--- config.mk ---
export PLATFORM = asap7
export DESIGN_NAME = dm_load_unit
export DESIGN_NICKNAME = d
export VERILOG_FILES = /design/src/rtl/dm_load_unit.sv
export SDC_FILE = /design/constraint.sdc
export NUM_CORES = 1
export LEC_CHECK = 0
export BUFFER_PORTS_ARGS = -buffer_cell BUFx2_ASAP7_75t_R
export CAP_MARGIN = 15
export CORE_MARGIN = 1.2
export CORE_UTILIZATION = 30
export CORNER = TC
export CTS_CLUSTER_SIZE = 20
export DETAILED_ROUTE_END_ITERATION = 8
export GPL_TIMING_DRIVEN = 0
export PLACE_DENSITY = 0.56
export SETUP_SLACK_MARGIN = 20.0
export SLEW_MARGIN = 20
export SYNTH_ARGS = -nofsm -noshare
export SYNTH_HDL_FRONTEND = slang
export SYNTH_SLANG_ARGS = --single-unit
--- constraint.sdc ---
# times in ps, capacitances in fF
create_clock -name clk -period 1010 [get_ports clk]
set_input_delay 50.5 -clock clk [delete_from_list [all_inputs] [get_ports clk]]
set_output_delay 50.5 -clock clk [all_outputs]
set_load 2 [all_outputs]
--- src/rtl/dm_load_unit.sv ---
// Load-side data-memory initiator: issues a word read over req/ack, extracts and extends lb/lbu/lh/lhu/lw results.
// Optional simulation trace of completions and exceptions when DM_LOAD_TRACE_EN is defined.
module dm_load_unit #(
    parameter int unsigned AW      = 12,
    parameter int unsigned TIMEOUT = 16
) (
    input  logic          clk,
    input  logic          reset,
    input  logic          ld_valid,
    input  logic [5:0]    opcode,
    input  logic [31:0]   addr,
    input  logic [31:0]   pc,
    output logic          stall,
    output logic          mem_req,
    output logic [AW-1:0] mem_addr,
    input  logic          mem_ack,
    input  logic [31:0]   mem_rdata,
    output logic [31:0]   ld_data,
    output logic          ld_done,
    output logic          exc,
    output logic [1:0]    exc_code,
    output logic [31:0]   exc_pc
);

    localparam int unsigned CW = (TIMEOUT > 1) ? $clog2(TIMEOUT) : 1;

    localparam logic [1:0] EXC_MISALIGN = 2'b01;
    localparam logic [1:0] EXC_TIMEOUT  = 2'b10;

    typedef enum logic [1:0] {S_IDLE, S_REQ, S_DONE, S_ERR} state_t;

    state_t          r_state, w_state_nx;
    logic            r_stall, w_stall_nx;
    logic            r_mem_req, w_mem_req_nx;
    logic [AW-1:0]   r_mem_addr, w_mem_addr_nx;
    logic [31:0]     r_ld_data, w_ld_data_nx;
    logic            r_ld_done, w_ld_done_nx;
    logic            r_exc, w_exc_nx;
    logic [1:0]      r_exc_code, w_exc_code_nx;
    logic [31:0]     r_exc_pc, w_exc_pc_nx;
    logic [CW-1:0]   r_cnt, w_cnt_nx;
    logic [2:0]      r_op, w_op_nx;        // {unsigned, size[1:0]}
    logic [1:0]      r_b, w_b_nx;
    logic [31:0]     r_pc, w_pc_nx;

    logic            w_op_valid;
    logic            w_misaligned;
    logic [31:0]     w_extracted;

    always_comb begin
        case (opcode)
            6'b100000, 6'b100100, 6'b100001, 6'b100101, 6'b100011: w_op_valid = 1'b1;
            default:                                                 w_op_valid = 1'b0;
        endcase
    end

    always_comb begin
        w_misaligned = 1'b0;
        if (opcode[1:0] == 2'b01 && addr[0])
            w_misaligned = 1'b1;
        else if (opcode[1:0] == 2'b11 && addr[1:0] != 2'b00)
            w_misaligned = 1'b1;
    end

    // Byte/half lane select by the latched low address bits, then sign or zero extension.
    always_comb begin
        logic [7:0]  v_byte;
        logic [15:0] v_half;
        case (r_b)
            2'd0:    v_byte = mem_rdata[7:0];
            2'd1:    v_byte = mem_rdata[15:8];
            2'd2:    v_byte = mem_rdata[23:16];
            default: v_byte = mem_rdata[31:24];
        endcase
        v_half = r_b[1] ? mem_rdata[31:16] : mem_rdata[15:0];
        case (r_op[1:0])
            2'b00:   w_extracted = r_op[2] ? {24'd0, v_byte} : {{24{v_byte[7]}}, v_byte};
            2'b01:   w_extracted = r_op[2] ? {16'd0, v_half} : {{16{v_half[15]}}, v_half};
            default: w_extracted = mem_rdata;
        endcase
    end

    always_ff @(posedge clk or posedge reset) begin
        if (reset) begin
            r_state    <= S_IDLE;
            r_stall    <= 1'b0;
            r_mem_req  <= 1'b0;
            r_mem_addr <= '0;
            r_ld_data  <= '0;
            r_ld_done  <= 1'b0;
            r_exc      <= 1'b0;
            r_exc_code <= 2'b00;
            r_exc_pc   <= '0;
            r_cnt      <= '0;
            r_op       <= '0;
            r_b        <= '0;
            r_pc       <= '0;
        end else begin
            r_state    <= w_state_nx;
            r_stall    <= w_stall_nx;
            r_mem_req  <= w_mem_req_nx;
            r_mem_addr <= w_mem_addr_nx;
            r_ld_data  <= w_ld_data_nx;
            r_ld_done  <= w_ld_done_nx;
            r_exc      <= w_exc_nx;
            r_exc_code <= w_exc_code_nx;
            r_exc_pc   <= w_exc_pc_nx;
            r_cnt      <= w_cnt_nx;
            r_op       <= w_op_nx;
            r_b        <= w_b_nx;
            r_pc       <= w_pc_nx;
        end
    end

    // Next-state and next-output logic; all outputs are registered from these values.
    always_comb begin
        w_state_nx    = r_state;
        w_stall_nx    = r_stall;
        w_mem_req_nx  = r_mem_req;
        w_mem_addr_nx = r_mem_addr;
        w_ld_data_nx  = r_ld_data;
        w_ld_done_nx  = 1'b0;
        w_exc_nx      = 1'b0;
        w_exc_code_nx = r_exc_code;
        w_exc_pc_nx   = r_exc_pc;
        w_cnt_nx      = r_cnt;
        w_op_nx       = r_op;
        w_b_nx        = r_b;
        w_pc_nx       = r_pc;

        case (r_state)
            S_IDLE: begin
                if (ld_valid && w_op_valid) begin
                    w_op_nx    = {opcode[2], opcode[1:0]};
                    w_b_nx     = addr[1:0];
                    w_pc_nx    = pc;
                    w_stall_nx = 1'b1;
                    if (w_misaligned) begin
                        w_state_nx    = S_ERR;
                        w_exc_nx      = 1'b1;
                        w_exc_code_nx = EXC_MISALIGN;
                        w_exc_pc_nx   = pc;
                    end else begin
                        w_state_nx    = S_REQ;
                        w_mem_req_nx  = 1'b1;
                        w_mem_addr_nx = addr[AW+1:2];
                        w_cnt_nx      = '0;
                    end
                end
            end
            S_REQ: begin
                // Ack takes priority over an expiring counter.
                if (mem_ack) begin
                    w_ld_data_nx = w_extracted;
                    w_mem_req_nx = 1'b0;
                    w_ld_done_nx = 1'b1;
                    w_state_nx   = S_DONE;
                end else if (r_cnt == CW'(TIMEOUT - 1)) begin
                    w_mem_req_nx  = 1'b0;
                    w_exc_nx      = 1'b1;
                    w_exc_code_nx = EXC_TIMEOUT;
                    w_exc_pc_nx   = r_pc;
                    w_state_nx    = S_ERR;
                end else begin
                    w_cnt_nx = r_cnt + CW'(1);
                end
            end
            S_DONE: begin
                w_stall_nx = 1'b0;
                w_state_nx = S_IDLE;
            end
            default: begin
                w_stall_nx = 1'b0;
                w_state_nx = S_IDLE;
            end
        endcase
    end

    assign stall    = r_stall;
    assign mem_req  = r_mem_req;
    assign mem_addr = r_mem_addr;
    assign ld_data  = r_ld_data;
    assign ld_done  = r_ld_done;
    assign exc      = r_exc;
    assign exc_code = r_exc_code;
    assign exc_pc   = r_exc_pc;

`ifdef DM_LOAD_TRACE_EN
    // The pipeline holds addr until stall falls, so it is still valid in the ld_done cycle.
    always_ff @(posedge clk) begin
        if (r_ld_done)
            $display("%d@%h: %h <= *%h", $time, r_pc, r_ld_data, {addr[31:2], 2'b00});
        if (r_exc)
            $display("%d@%h: load exception code %b", $time, r_exc_pc, r_exc_code);
    end
`else
    logic w_unused;
    assign w_unused = ^{addr[31:AW+2]};
`endif

endmodule

==> results of run 1 <==
## cells by family after synthesis
logic type	Yosys count
compound gates	178
buf+inv	145
flops	125
other cells	1
simple gates	156
## worst paths after layout
check,depth (start not counted),startpoint,end,slack [ps]
worst max-delay path,8,r_state[1],ld_data[18],721
worst min-delay path,3,addr[6],mem_addr[4],6
worst max register to register,8,r_state[1],ld_data[18],721
worst min register to register,1,ld_data[16],ld_data[16],57
max in group asynchronous,5,reset,mem_addr[11],890
min in group asynchronous,4,reset,exc_code[0],15
## flip-flops by register name, indices dropped and copies added, names as in the netlist
register  flops
exc           1
exc_code      2
exc_pc       32
ld_data      32
ld_done       1
mem_addr     12
mem_req       1
r_b           2
r_cnt         4
r_op          3
r_pc         32
r_state       2
stall         1
## per-layer routing
layer | up-vias | global-route usage | routed length [um]
M7 | - | 0 | 0
M6 | 0 | 0 | 0
M5 | 0 | 0.0215 | 90
M4 | 97 | 0.0286 | 239
M3 | 394 | 0.135 | 1060
M2 | 4102 | 0.172 | 957
M1 | 2679 | - | -
## through the flow
step | total power, mW | setup WS [ps] | utilization | std cells | cell area [sq um]
after global routing | 0.762 | 709 | 0.413 | 1132 | 125
final | 0.734 | 721 | 0.413 | 1132 | 125
after CTS | 0.739 | 721 | 0.412 | 1126 | 124
after global placement | 0.578 | 492 | 0.376 | 1026 | 113
after detailed placement | 0.580 | 722 | 0.379 | 1028 | 114
after floorplan | 0.500 | 623 | - | 729 | 97.3
## power by group through the flow
stage,clock (mW),combinational (mW),sequential [mW]
2_1_floorplan,0,0.225,0.275
3_3_place_gp,0,0.298,0.280
3_5_place_dp,0,0.300,0.279
4_1_cts,0.157,0.306,0.276
5_1_grt,0.162,0.320,0.280
6_report,0.155,0.304,0.276
## worst register-to-register path, delay by kind of cell, from the launching register on
kind                   cells  stage delay, ps
AND/OR/NAND/NOR            1              21
flip-flops                 1              84
buffers and inverters      5             118
AO/OA/AOI/OAI              2              44
## cells in the mapped netlist, drive strengths merged
cell type	count	area [sq um]
DFFASRHQN	125	47.4
INV	108	4.80
NAND2	69	6.09
OA21	58	5.92
BUF	37	3.63
AO221	36	5.25
NOR2	33	2.89
AND2	27	2.48
AOI22	23	3.35
AO21	19	1.66
AOI21	14	1.63
OR3	10	0.875
AND3	7	0.627
OA211	6	0.700
OA222	6	1.05
OA22	6	0.875
AO32	5	0.583
OR4	4	0.408
AND4	3	0.321
OAI21	3	0.350
AND5	1	0.117
AOI211	1	0.175
NOR3	1	0.292
OA31	1	0.219
OR5	1	0.117
TIEHI	1	0.0437
## final cells by class
| cell class | count | area (sq um) | area share |
|---|---|---|---|
| clock buffer | 21 | 4.05 | 0.0325 |
| buffer | 37 | 3.63 | 0.0292 |
| sequential | 125 | 47.4 | 0.381 |
| tie | 125 | 5.47 | 0.0439 |
| clock inverter | 11 | 0.991 | 0.00796 |
| inverter | 108 | 4.84 | 0.0389 |
| multi-input combinational | 334 | 36.0 | 0.289 |
| tap | 128 | 3.73 | 0.0300 |
| timing repair buffer | 243 | 18.4 | 0.148 |
## timing repair
item / in CTS / in global routing
hold buffers: 66 / 6
hold endpoints to repair: 132 / 14
setup buffers: 0 / 0
==> impl_metrics.ini, run 1 <==
[global_route]
grt_pass1_wl_um = 3590
grt-ovfl-total = 0
grt_usage = 0.0725
grt_start_max_net_pins = 46
first_global_vias = 6658

[worst_setup_path]
crit_arrival_ps = 351
worst_path_max_delay_cell = DFFASRHQNx1
path_buf_inv = 5
critPathLaunchType = flip-flop
crit_type = flip-flop to flip-flop
critPathMaxStageDelay_ps = 84
path_delay_family = buffers and inverters
crit_fanout = 10
path_cells = INVx2 -> OR3x1 -> BUFx3 -> INVx3 -> OA21x2 -> BUFx6f -> BUFx6f -> AOI22x1
cpMostUsedCell = BUFx6f
endpoint_kind = flip-flop
worst_ep_required_time_ps = 1072

[floorplan]
die_y_um = 19.9
dieArea_sq_um = 396
die_x_um = 19.9
ios = 188
core_area_sq_um = 301
std_cell_rows = 64
start_util = 0.305

[clock_tree]
cts_buffer_depth = 2
clock_latency_ps = 84
cts_tree = done
htreeDepth = 4
cts.clk_slew.worst_paths_ps = 15
cts_sinks = 125
cts.repair.resized = 0
numCtsBuffers = 17
root_buffer = BUFx4

[power_and_ir_drop]
power_frac_seq = 0.376
p_clk_frac = 0.210
p_comb_frac = 0.414
power_switching_mw = 0.259
p_leak_nw = 90.2
internal-power_mw = 0.475
power_density_nw_per_um2 = 5890
ir_drop_v = 0.00138
p_sw_frac = 0.353

[timing]
fmax_mhz = 3460
tightest_slew_ps = 113
relSlewSlack = 0.647
hold_viol = 0
worst_clock_skew_ps = 4.85
period_minus_slack_ps = 289
setup_viol = 0
slew_violations = 0
grt_setup_unrepaired = false
fin_setup_tns_ps = 0
hold_ws_ps = 5.62
post-route-period-util = 0.286

[flow_run]
drv_cap = 0

[detailed_routing]
first_iter_violations = 196
vias = 7272
vias_per_cell = 6.42
postRouteAntennaNets = 0
wl_per_cell_um = 2.08
drc = 0
drt_wl_total_um = 2350
drt-pass1-iter-count = 3

[final_layout]
final_cell_mix = 255 x BUFx2, 125 x DFFASRHQNx1, 125 x TIEHIx1, 103 x INVx1, 68 x NAND2x1
drive_above_1_share = 0.423
n_fill_cell = 1556
area_growth_pct = 35.6
nNetsFinal = 1097
final_common_cell = BUFx2
diodes = 0

[synthesis]
syn_avg_cell_area_sq_um = 0.152
synth_comb_area_leader = compound AO/OA/AOI/OAI gates
synth_compound_area_frac = 0.237
yosys_warnings = 1
syn_inst = 605
seq_area_frac_synth = 0.516
yosys_register_bits = 125
synthAdderAreaFrac = 0
yosysUniqueCellTypes = 35
synth_xor_area_frac = 0
synth_simple_gate_area_frac = 0.155
mappedNetlistArea_sq_um = 91.8

[placement]
dp_hpwl_um = 1730
gp_congestion = 0.533
port_buffers = 169

[status]
status = finished clean

[min_path]
hp-class = input port to flip-flop
(Power assumes the default switching activity.)
==> run 2: changes to the inputs <==
--- a/config.mk
+++ b/config.mk
@@ -5,6 +5,7 @@
 export SDC_FILE = /design/constraint.sdc
 export NUM_CORES = 1
 export LEC_CHECK = 0
+export ABC_AREA = 1
 export BUFFER_PORTS_ARGS = -buffer_cell BUFx2_ASAP7_75t_R
 export CAP_MARGIN = 15
 export CORE_MARGIN = 1.2
@@ -13,7 +14,7 @@
 export CTS_CLUSTER_SIZE = 20
 export DETAILED_ROUTE_END_ITERATION = 8
 export GPL_TIMING_DRIVEN = 0
-export PLACE_DENSITY = 0.56
+export PLACE_DENSITY = 0.55
 export SETUP_SLACK_MARGIN = 20.0
 export SLEW_MARGIN = 20
 export SYNTH_ARGS = -nofsm -noshare
==> constraint.sdc (replaced) <==
# times in ps, capacitances in fF
create_clock -name clk -period 270 [get_ports clk]
set_input_delay 13.5 -clock clk [delete_from_list [all_inputs] [get_ports clk]]
set_output_delay 13.5 -clock clk [all_outputs]
set_load 2 [all_outputs]
==> impl_metrics.ini, run 2 <==
[status]
status = finished clean

[worst_setup_path]
cpMostUsedCell = BUFx6f
timing.rr.end = ld_data[11]
crit_start = r_state[1]
crit_fanout = 7
cp_num_cells = 7
setup.worst_path.end = ld_data[11]
endpoint_kind = flip-flop
crit_type = flip-flop to flip-flop
crit_arrival_ps = 331
critPathMaxStageDelay_ps = 78
r2r_start = r_state[1]
path_cells = NAND2x2 -> BUFx3 -> NOR2x2 -> BUFx6f -> BUFx6f -> OA211x2 -> AOI21x1
r2r_cells = 7
worst_path_max_delay_cell = DFFASRHQNx1
path_delay_family = flip-flops
r2r_slack_ps = 3
path_buf_inv = 3
critPathLaunchType = flip-flop
worst_ep_required_time_ps = 334

[global_route]
grt_start_max_net_pins = 41
grt-busiest-layer = M2
m4_usage = 0.0279
grt_pass1_wl_um = 4380
grt_usage = 0.0790
grtUsagem3 = 0.154
use_m2 = 0.186
first_global_vias = 8314
grt-ovfl-total = 0

[power_and_ir_drop]
p_leak_nw = 130
p_sw_frac = 0.401
internal-power_mw = 2.02
power_switching_mw = 1.35
p_comb_frac = 0.501
power_density_nw_per_um2 = 20800
ir_drop_v = 0.00581
p_clk_frac = 0.173
power_frac_seq = 0.327

[detailed_routing]
vias = 9003
postRouteAntennaNets = 0
wl_m3_um = 1390
wl_m2_um = 1150
drt-pass1-iter-count = 4
drt_wl_total_um = 2870
wl_m4_um = 259
vias_per_cell = 5.91
drc = 0
first_iter_violations = 179
wl_per_cell_um = 1.88

[clock_tree]
root_buffer = BUFx4
clock_latency_ps = 85
cts_buffer_depth = 2
cts.clk_slew.worst_paths_ps = 16
htreeDepth = 4
numCtsBuffers = 17
cts_sinks = 125
cts_tree = done

[timing]
period_minus_slack_ps = 267
timing.final.ws_setup_ps = 2.96
hold_viol = 0
fin_setup_tns_ps = 0
post-route-period-util = 0.989
setup_viol = 0
slew_violations = 0
relSlewSlack = 0.611
worst_clock_skew_ps = 5.39
fmax_mhz = 3740
grt_setup_unrepaired = true
hold_ws_ps = 3.35
tightest_slew_ps = 124

[final_layout]
drive_above_1_share = 0.458
multi_input_area_sq_um = 48.3
final_cell_mix = 454 x BUFx2, 125 x DFFASRHQNx1, 125 x TIEHIx1, 111 x INVx1, 103 x NOR2x1
diodes = 0
area.sequential_sq_um = 47.4
nNetsFinal = 1483
utilization = 0.487
n_fill_cell = 1721
area_growth_pct = 58.3
final_common_cell = BUFx2

[synthesis]
synth_top_cells_by_count = 125 x DFFASRHQNx1, 114 x INVx1, 110 x NOR2x1
synth_ff_type = DFFASRHQNx1
synthTopCellsByArea = DFFASRHQNx1 46%, NOR2x1 9.4%, OAI21x1 8.9%
yosysUniqueCellTypes = 28
yosys_warnings = 1
syn_avg_cell_area_sq_um = 0.139
synthMostInstantiatedCell = DFFASRHQNx1
mappedNetlistArea_sq_um = 102
synth_top_area_cell = DFFASRHQNx1
seq_area_frac_synth = 0.464
synth_top_area_frac = 0.464
yosys_register_bits = 125
syn_inst = 734
async_flop_share = 1.00

[placement]
port_buffers = 169
dp_slack_ps = -31.9
dp_hpwl_um = 1930
gp_congestion = 0.561

[floorplan]
die_x_um = 20.8
ios = 188
start_util = 0.307
dieArea_sq_um = 435
die_y_um = 20.8
core_area_sq_um = 332
std_cell_rows = 67

[flow_run]
drv_cap = 0

[min_path]
hold_depth = 5
hp-class = input port to flip-flop
min-delay-start = addr[1]
## run 2: how the worst min path moves through the flow
stage	slack, ps	end
2_1_floorplan	19	ld_data[4]
3_3_place_gp	39	ld_data[4]
3_5_place_dp	26	ld_data[22]
4_1_cts	-16	ld_data[6]
5_1_grt	0.3	ld_data[13]
6_report	3	r_b[1]
## run 2: kinds of logic after synthesis
group | after synthesis | synth area share
DFF | 125 | 0.464
xor gates and xnor gates | 1 | 0.00157
buffers and inverters | 157 | 0.0837
and+or+nand+nor | 205 | 0.194
other | 1 | 0.000429
AOI/OAI and AO/OA | 245 | 0.256
## run 2: power by group through the flow
| stage | Sequential (mW) | Combinational, mW | Clock, mW |
|---|---|---|---|
| after floorplan | 1.10 | 1.10 | 0 |
| after global placement | 1.12 | 1.43 | 0 |
| after detailed placement | 1.12 | 1.44 | 0 |
| after CTS | 1.10 | 1.61 | 0.587 |
| after global routing | 1.12 | 1.78 | 0.608 |
| final | 1.10 | 1.69 | 0.581 |
## run 2: cell type report
type                            count  area share
Buffer                             37      0.0353
Clock buffer                       19      0.0230
Clock inverter                     13      0.0106
Inverter                          118      0.0334
Multi-Input combinational cell    451       0.299
Sequential cell                   125       0.293
Tap cell                          134      0.0242
Tie cell                          125      0.0338
Timing Repair Buffer              502       0.247
## run 2: what timing repair did
action	in CTS	in global routing
setup buffers	30	13
gates resized for setup	69	55
pin swaps	20	31
gates cloned	6	5
hold buffers	247	29
endpoints found under the hold margin	207	27
endpoints found under the setup margin	123	123
## run 2: worst reg2reg max path, stage by stage, from the launching register on
cell and delay [ps]:
DFFASRHQNx1 78, NAND2x2 31, BUFx3 26, NOR2x2 13, BUFx6f 26, BUFx6f 23, OA211x2 36, AOI21x1 13
## run 2: metal layers
metal  vias up  part of all wire
M4          76             0.090
M1        3483                 -
M5           0             0.023
M2        4953              0.40
M6           0                 0
M7           -                 0
M3         491              0.48
## run 2: through the flow
stage	total power, mW	std cells	cell area (sq um)
3_5_place_dp	2.56	1164	125
2_1_floorplan	2.20	858	108
5_1_grt	3.50	1524	162
6_report	3.37	1524	162
4_1_cts	3.29	1477	154
3_3_place_gp	2.55	1161	124
==> run 3: changes to the inputs <==
--- a/config.mk
+++ b/config.mk
@@ -11,6 +11,7 @@
 export CORE_MARGIN = 1.2
 export CORE_UTILIZATION = 30
 export CORNER = TC
+export CTS_BUF_LIST = BUFx8_ASAP7_75t_R
 export CTS_CLUSTER_SIZE = 20
 export DETAILED_ROUTE_END_ITERATION = 8
 export GPL_TIMING_DRIVEN = 0
==> impl_metrics.ini, run 3 (synthesized netlist as in run 2, its figures left out) <==
[status]
status = finished clean

[detailed_routing]
vias_per_cell = 6.04
drt_wl_total_um = 2720
wl_m4_um = 253
wl_per_cell_um = 1.95
wl_m2_um = 1120
first_iter_violations = 162
drt-pass1-iter-count = 3
top_layer = M5
vias = 8405
wl_m3_um = 1280
drc = 0
postRouteAntennaNets = 0

[final_layout]
area_growth_pct = 46.5
final_area_sq_um = 150
nNetsFinal = 1351
fin_cells = 1392
drive_above_1_share = 0.394
diodes = 0
final_cell_mix = 327 x BUFx2, 125 x DFFASRHQNx1, 125 x TIEHIx1, 111 x INVx1, 109 x NOR2x1
utilization = 0.450
final_common_cell = BUFx2

[worst_setup_path]
crit_type = flip-flop to flip-flop
critPathLaunchType = flip-flop
crit_fanout = 7
crit_arrival_ps = 306
worst_ep_required_time_ps = 314
endpoint_kind = flip-flop

[placement]
port_buffers = 169
dp_hpwl_um = 1930
place_inst = 1164
gp_congestion = 0.561
placed_cell_area_sq_um = 125
dp_slack_ps = -31.9

[global_route]
grt_pass1_wl_um = 4140
first_global_vias = 7805
grt_usage = 0.0751
grt-ovfl-total = 0
grt_start_max_net_pins = 41

[timing]
hold_ws_ps = 2.12
worst_clock_skew_ps = 4.27
fmax_mhz = 3820
timing.final.ws_setup_ps = 8.13
grt_setup_unrepaired = true
slew_violations = 0
period_minus_slack_ps = 262
hold_viol = 0
tightest_slew_ps = 108
post-route-period-util = 0.970
relSlewSlack = 0.662
setup_viol = 0

[power_and_ir_drop]
ir_drop_v = 0.00590
p_leak_nw = 115
power_density_nw_per_um2 = 21800

[min_path]
hp-class = input port to flip-flop

[floorplan]
core_area_sq_um = 332
die_y_um = 20.8
dieArea_sq_um = 435
std_cell_rows = 67
die_x_um = 20.8
start_util = 0.307
ios = 188

[clock_tree]
cts_tree = done
cts_buffer_depth = 2
cts_sinks = 125
numCtsBuffers = 17
cts.clk_slew.worst_paths_ps = 19
htreeDepth = 4
clock_latency_ps = 63
root_buffer = BUFx8

[flow_run]
drv_cap = 0
==> run 3: worst max-delay path, cell delays in order, from the launching register on <==
cell	delay (ps)
DFFASRHQNx1	79
NAND2x2	28
BUFx3	25
NOR2x2	13
BUFx6f	25
BUFx6f	21
OA211x2	36
AOI21x1	13
==> run 3: layout make-up <==
type | count | area, sq um
clock buffers | 19 | 3.32
tie cells | 125 | 5.47
flip-flops and latches | 125 | 47.4
fillers | 1752 | 183
plain buffers | 37 | 5.37
repair buffers | 370 | 29.4
multi-input cells | 451 | 47.6
well taps | 134 | 3.91
clock inverters | 13 | 1.72
inverters | 118 | 5.38
==> run 3: report_power, final <==
part / total (mW) / switching (mW) / internal, mW
Clock: 0.522 / 0.257 / 0.266
Combinational: 1.64 / 0.894 / 0.748
Sequential: 1.10 / 0.172 / 0.925
==> run 3: metrics by stage <==
step | power, mW | TNS, ps
after global placement | 2.55 | -1064
final | 3.26 | 0
after detailed placement | 2.56 | -1126
after floorplan | 2.20 | -28.8
after CTS | 3.22 | 0
after global routing | 3.39 | 0
==> run 3: worst paths after layout <==
| kind | start | to | slack (ps) | depth (start not counted) |
|---|---|---|---|---|
| setup / recovery | r_state[1] | ld_data[11] | 8 | 7 |
| hold / removal | addr[10] | mem_addr[8] | 2 | 5 |
| setup reg to reg | r_state[1] | ld_data[11] | 8 | 7 |
| hold reg to reg | exc_pc[28] | exc_pc[28] | 56 | 1 |
| max in group asynchronous | reset | r_pc[14] | 183 | 6 |
| min in group asynchronous | reset | ld_data[28] | 7 | 5 |
==> run 3: repair_timing <==
item / 4_1_cts / 5_1_grt
endpoints found under the setup margin: 123 / 105
setup buffers: 28 / 16
hold endpoints to repair: 170 / 4
gates cloned: 1 / 3
pin swaps: 12 / 38
hold buffers: 146 / 4
gates resized for setup: 56 / 34
==> run 3: layer usage <==
layer / up-vias / global-route usage
M3: 450 / 0.144
M6: 0 / 0
M7: - / 0
M5: 0 / 0.0163
M4: 68 / 0.0295
M2: 4666 / 0.178
M1: 3221 / -
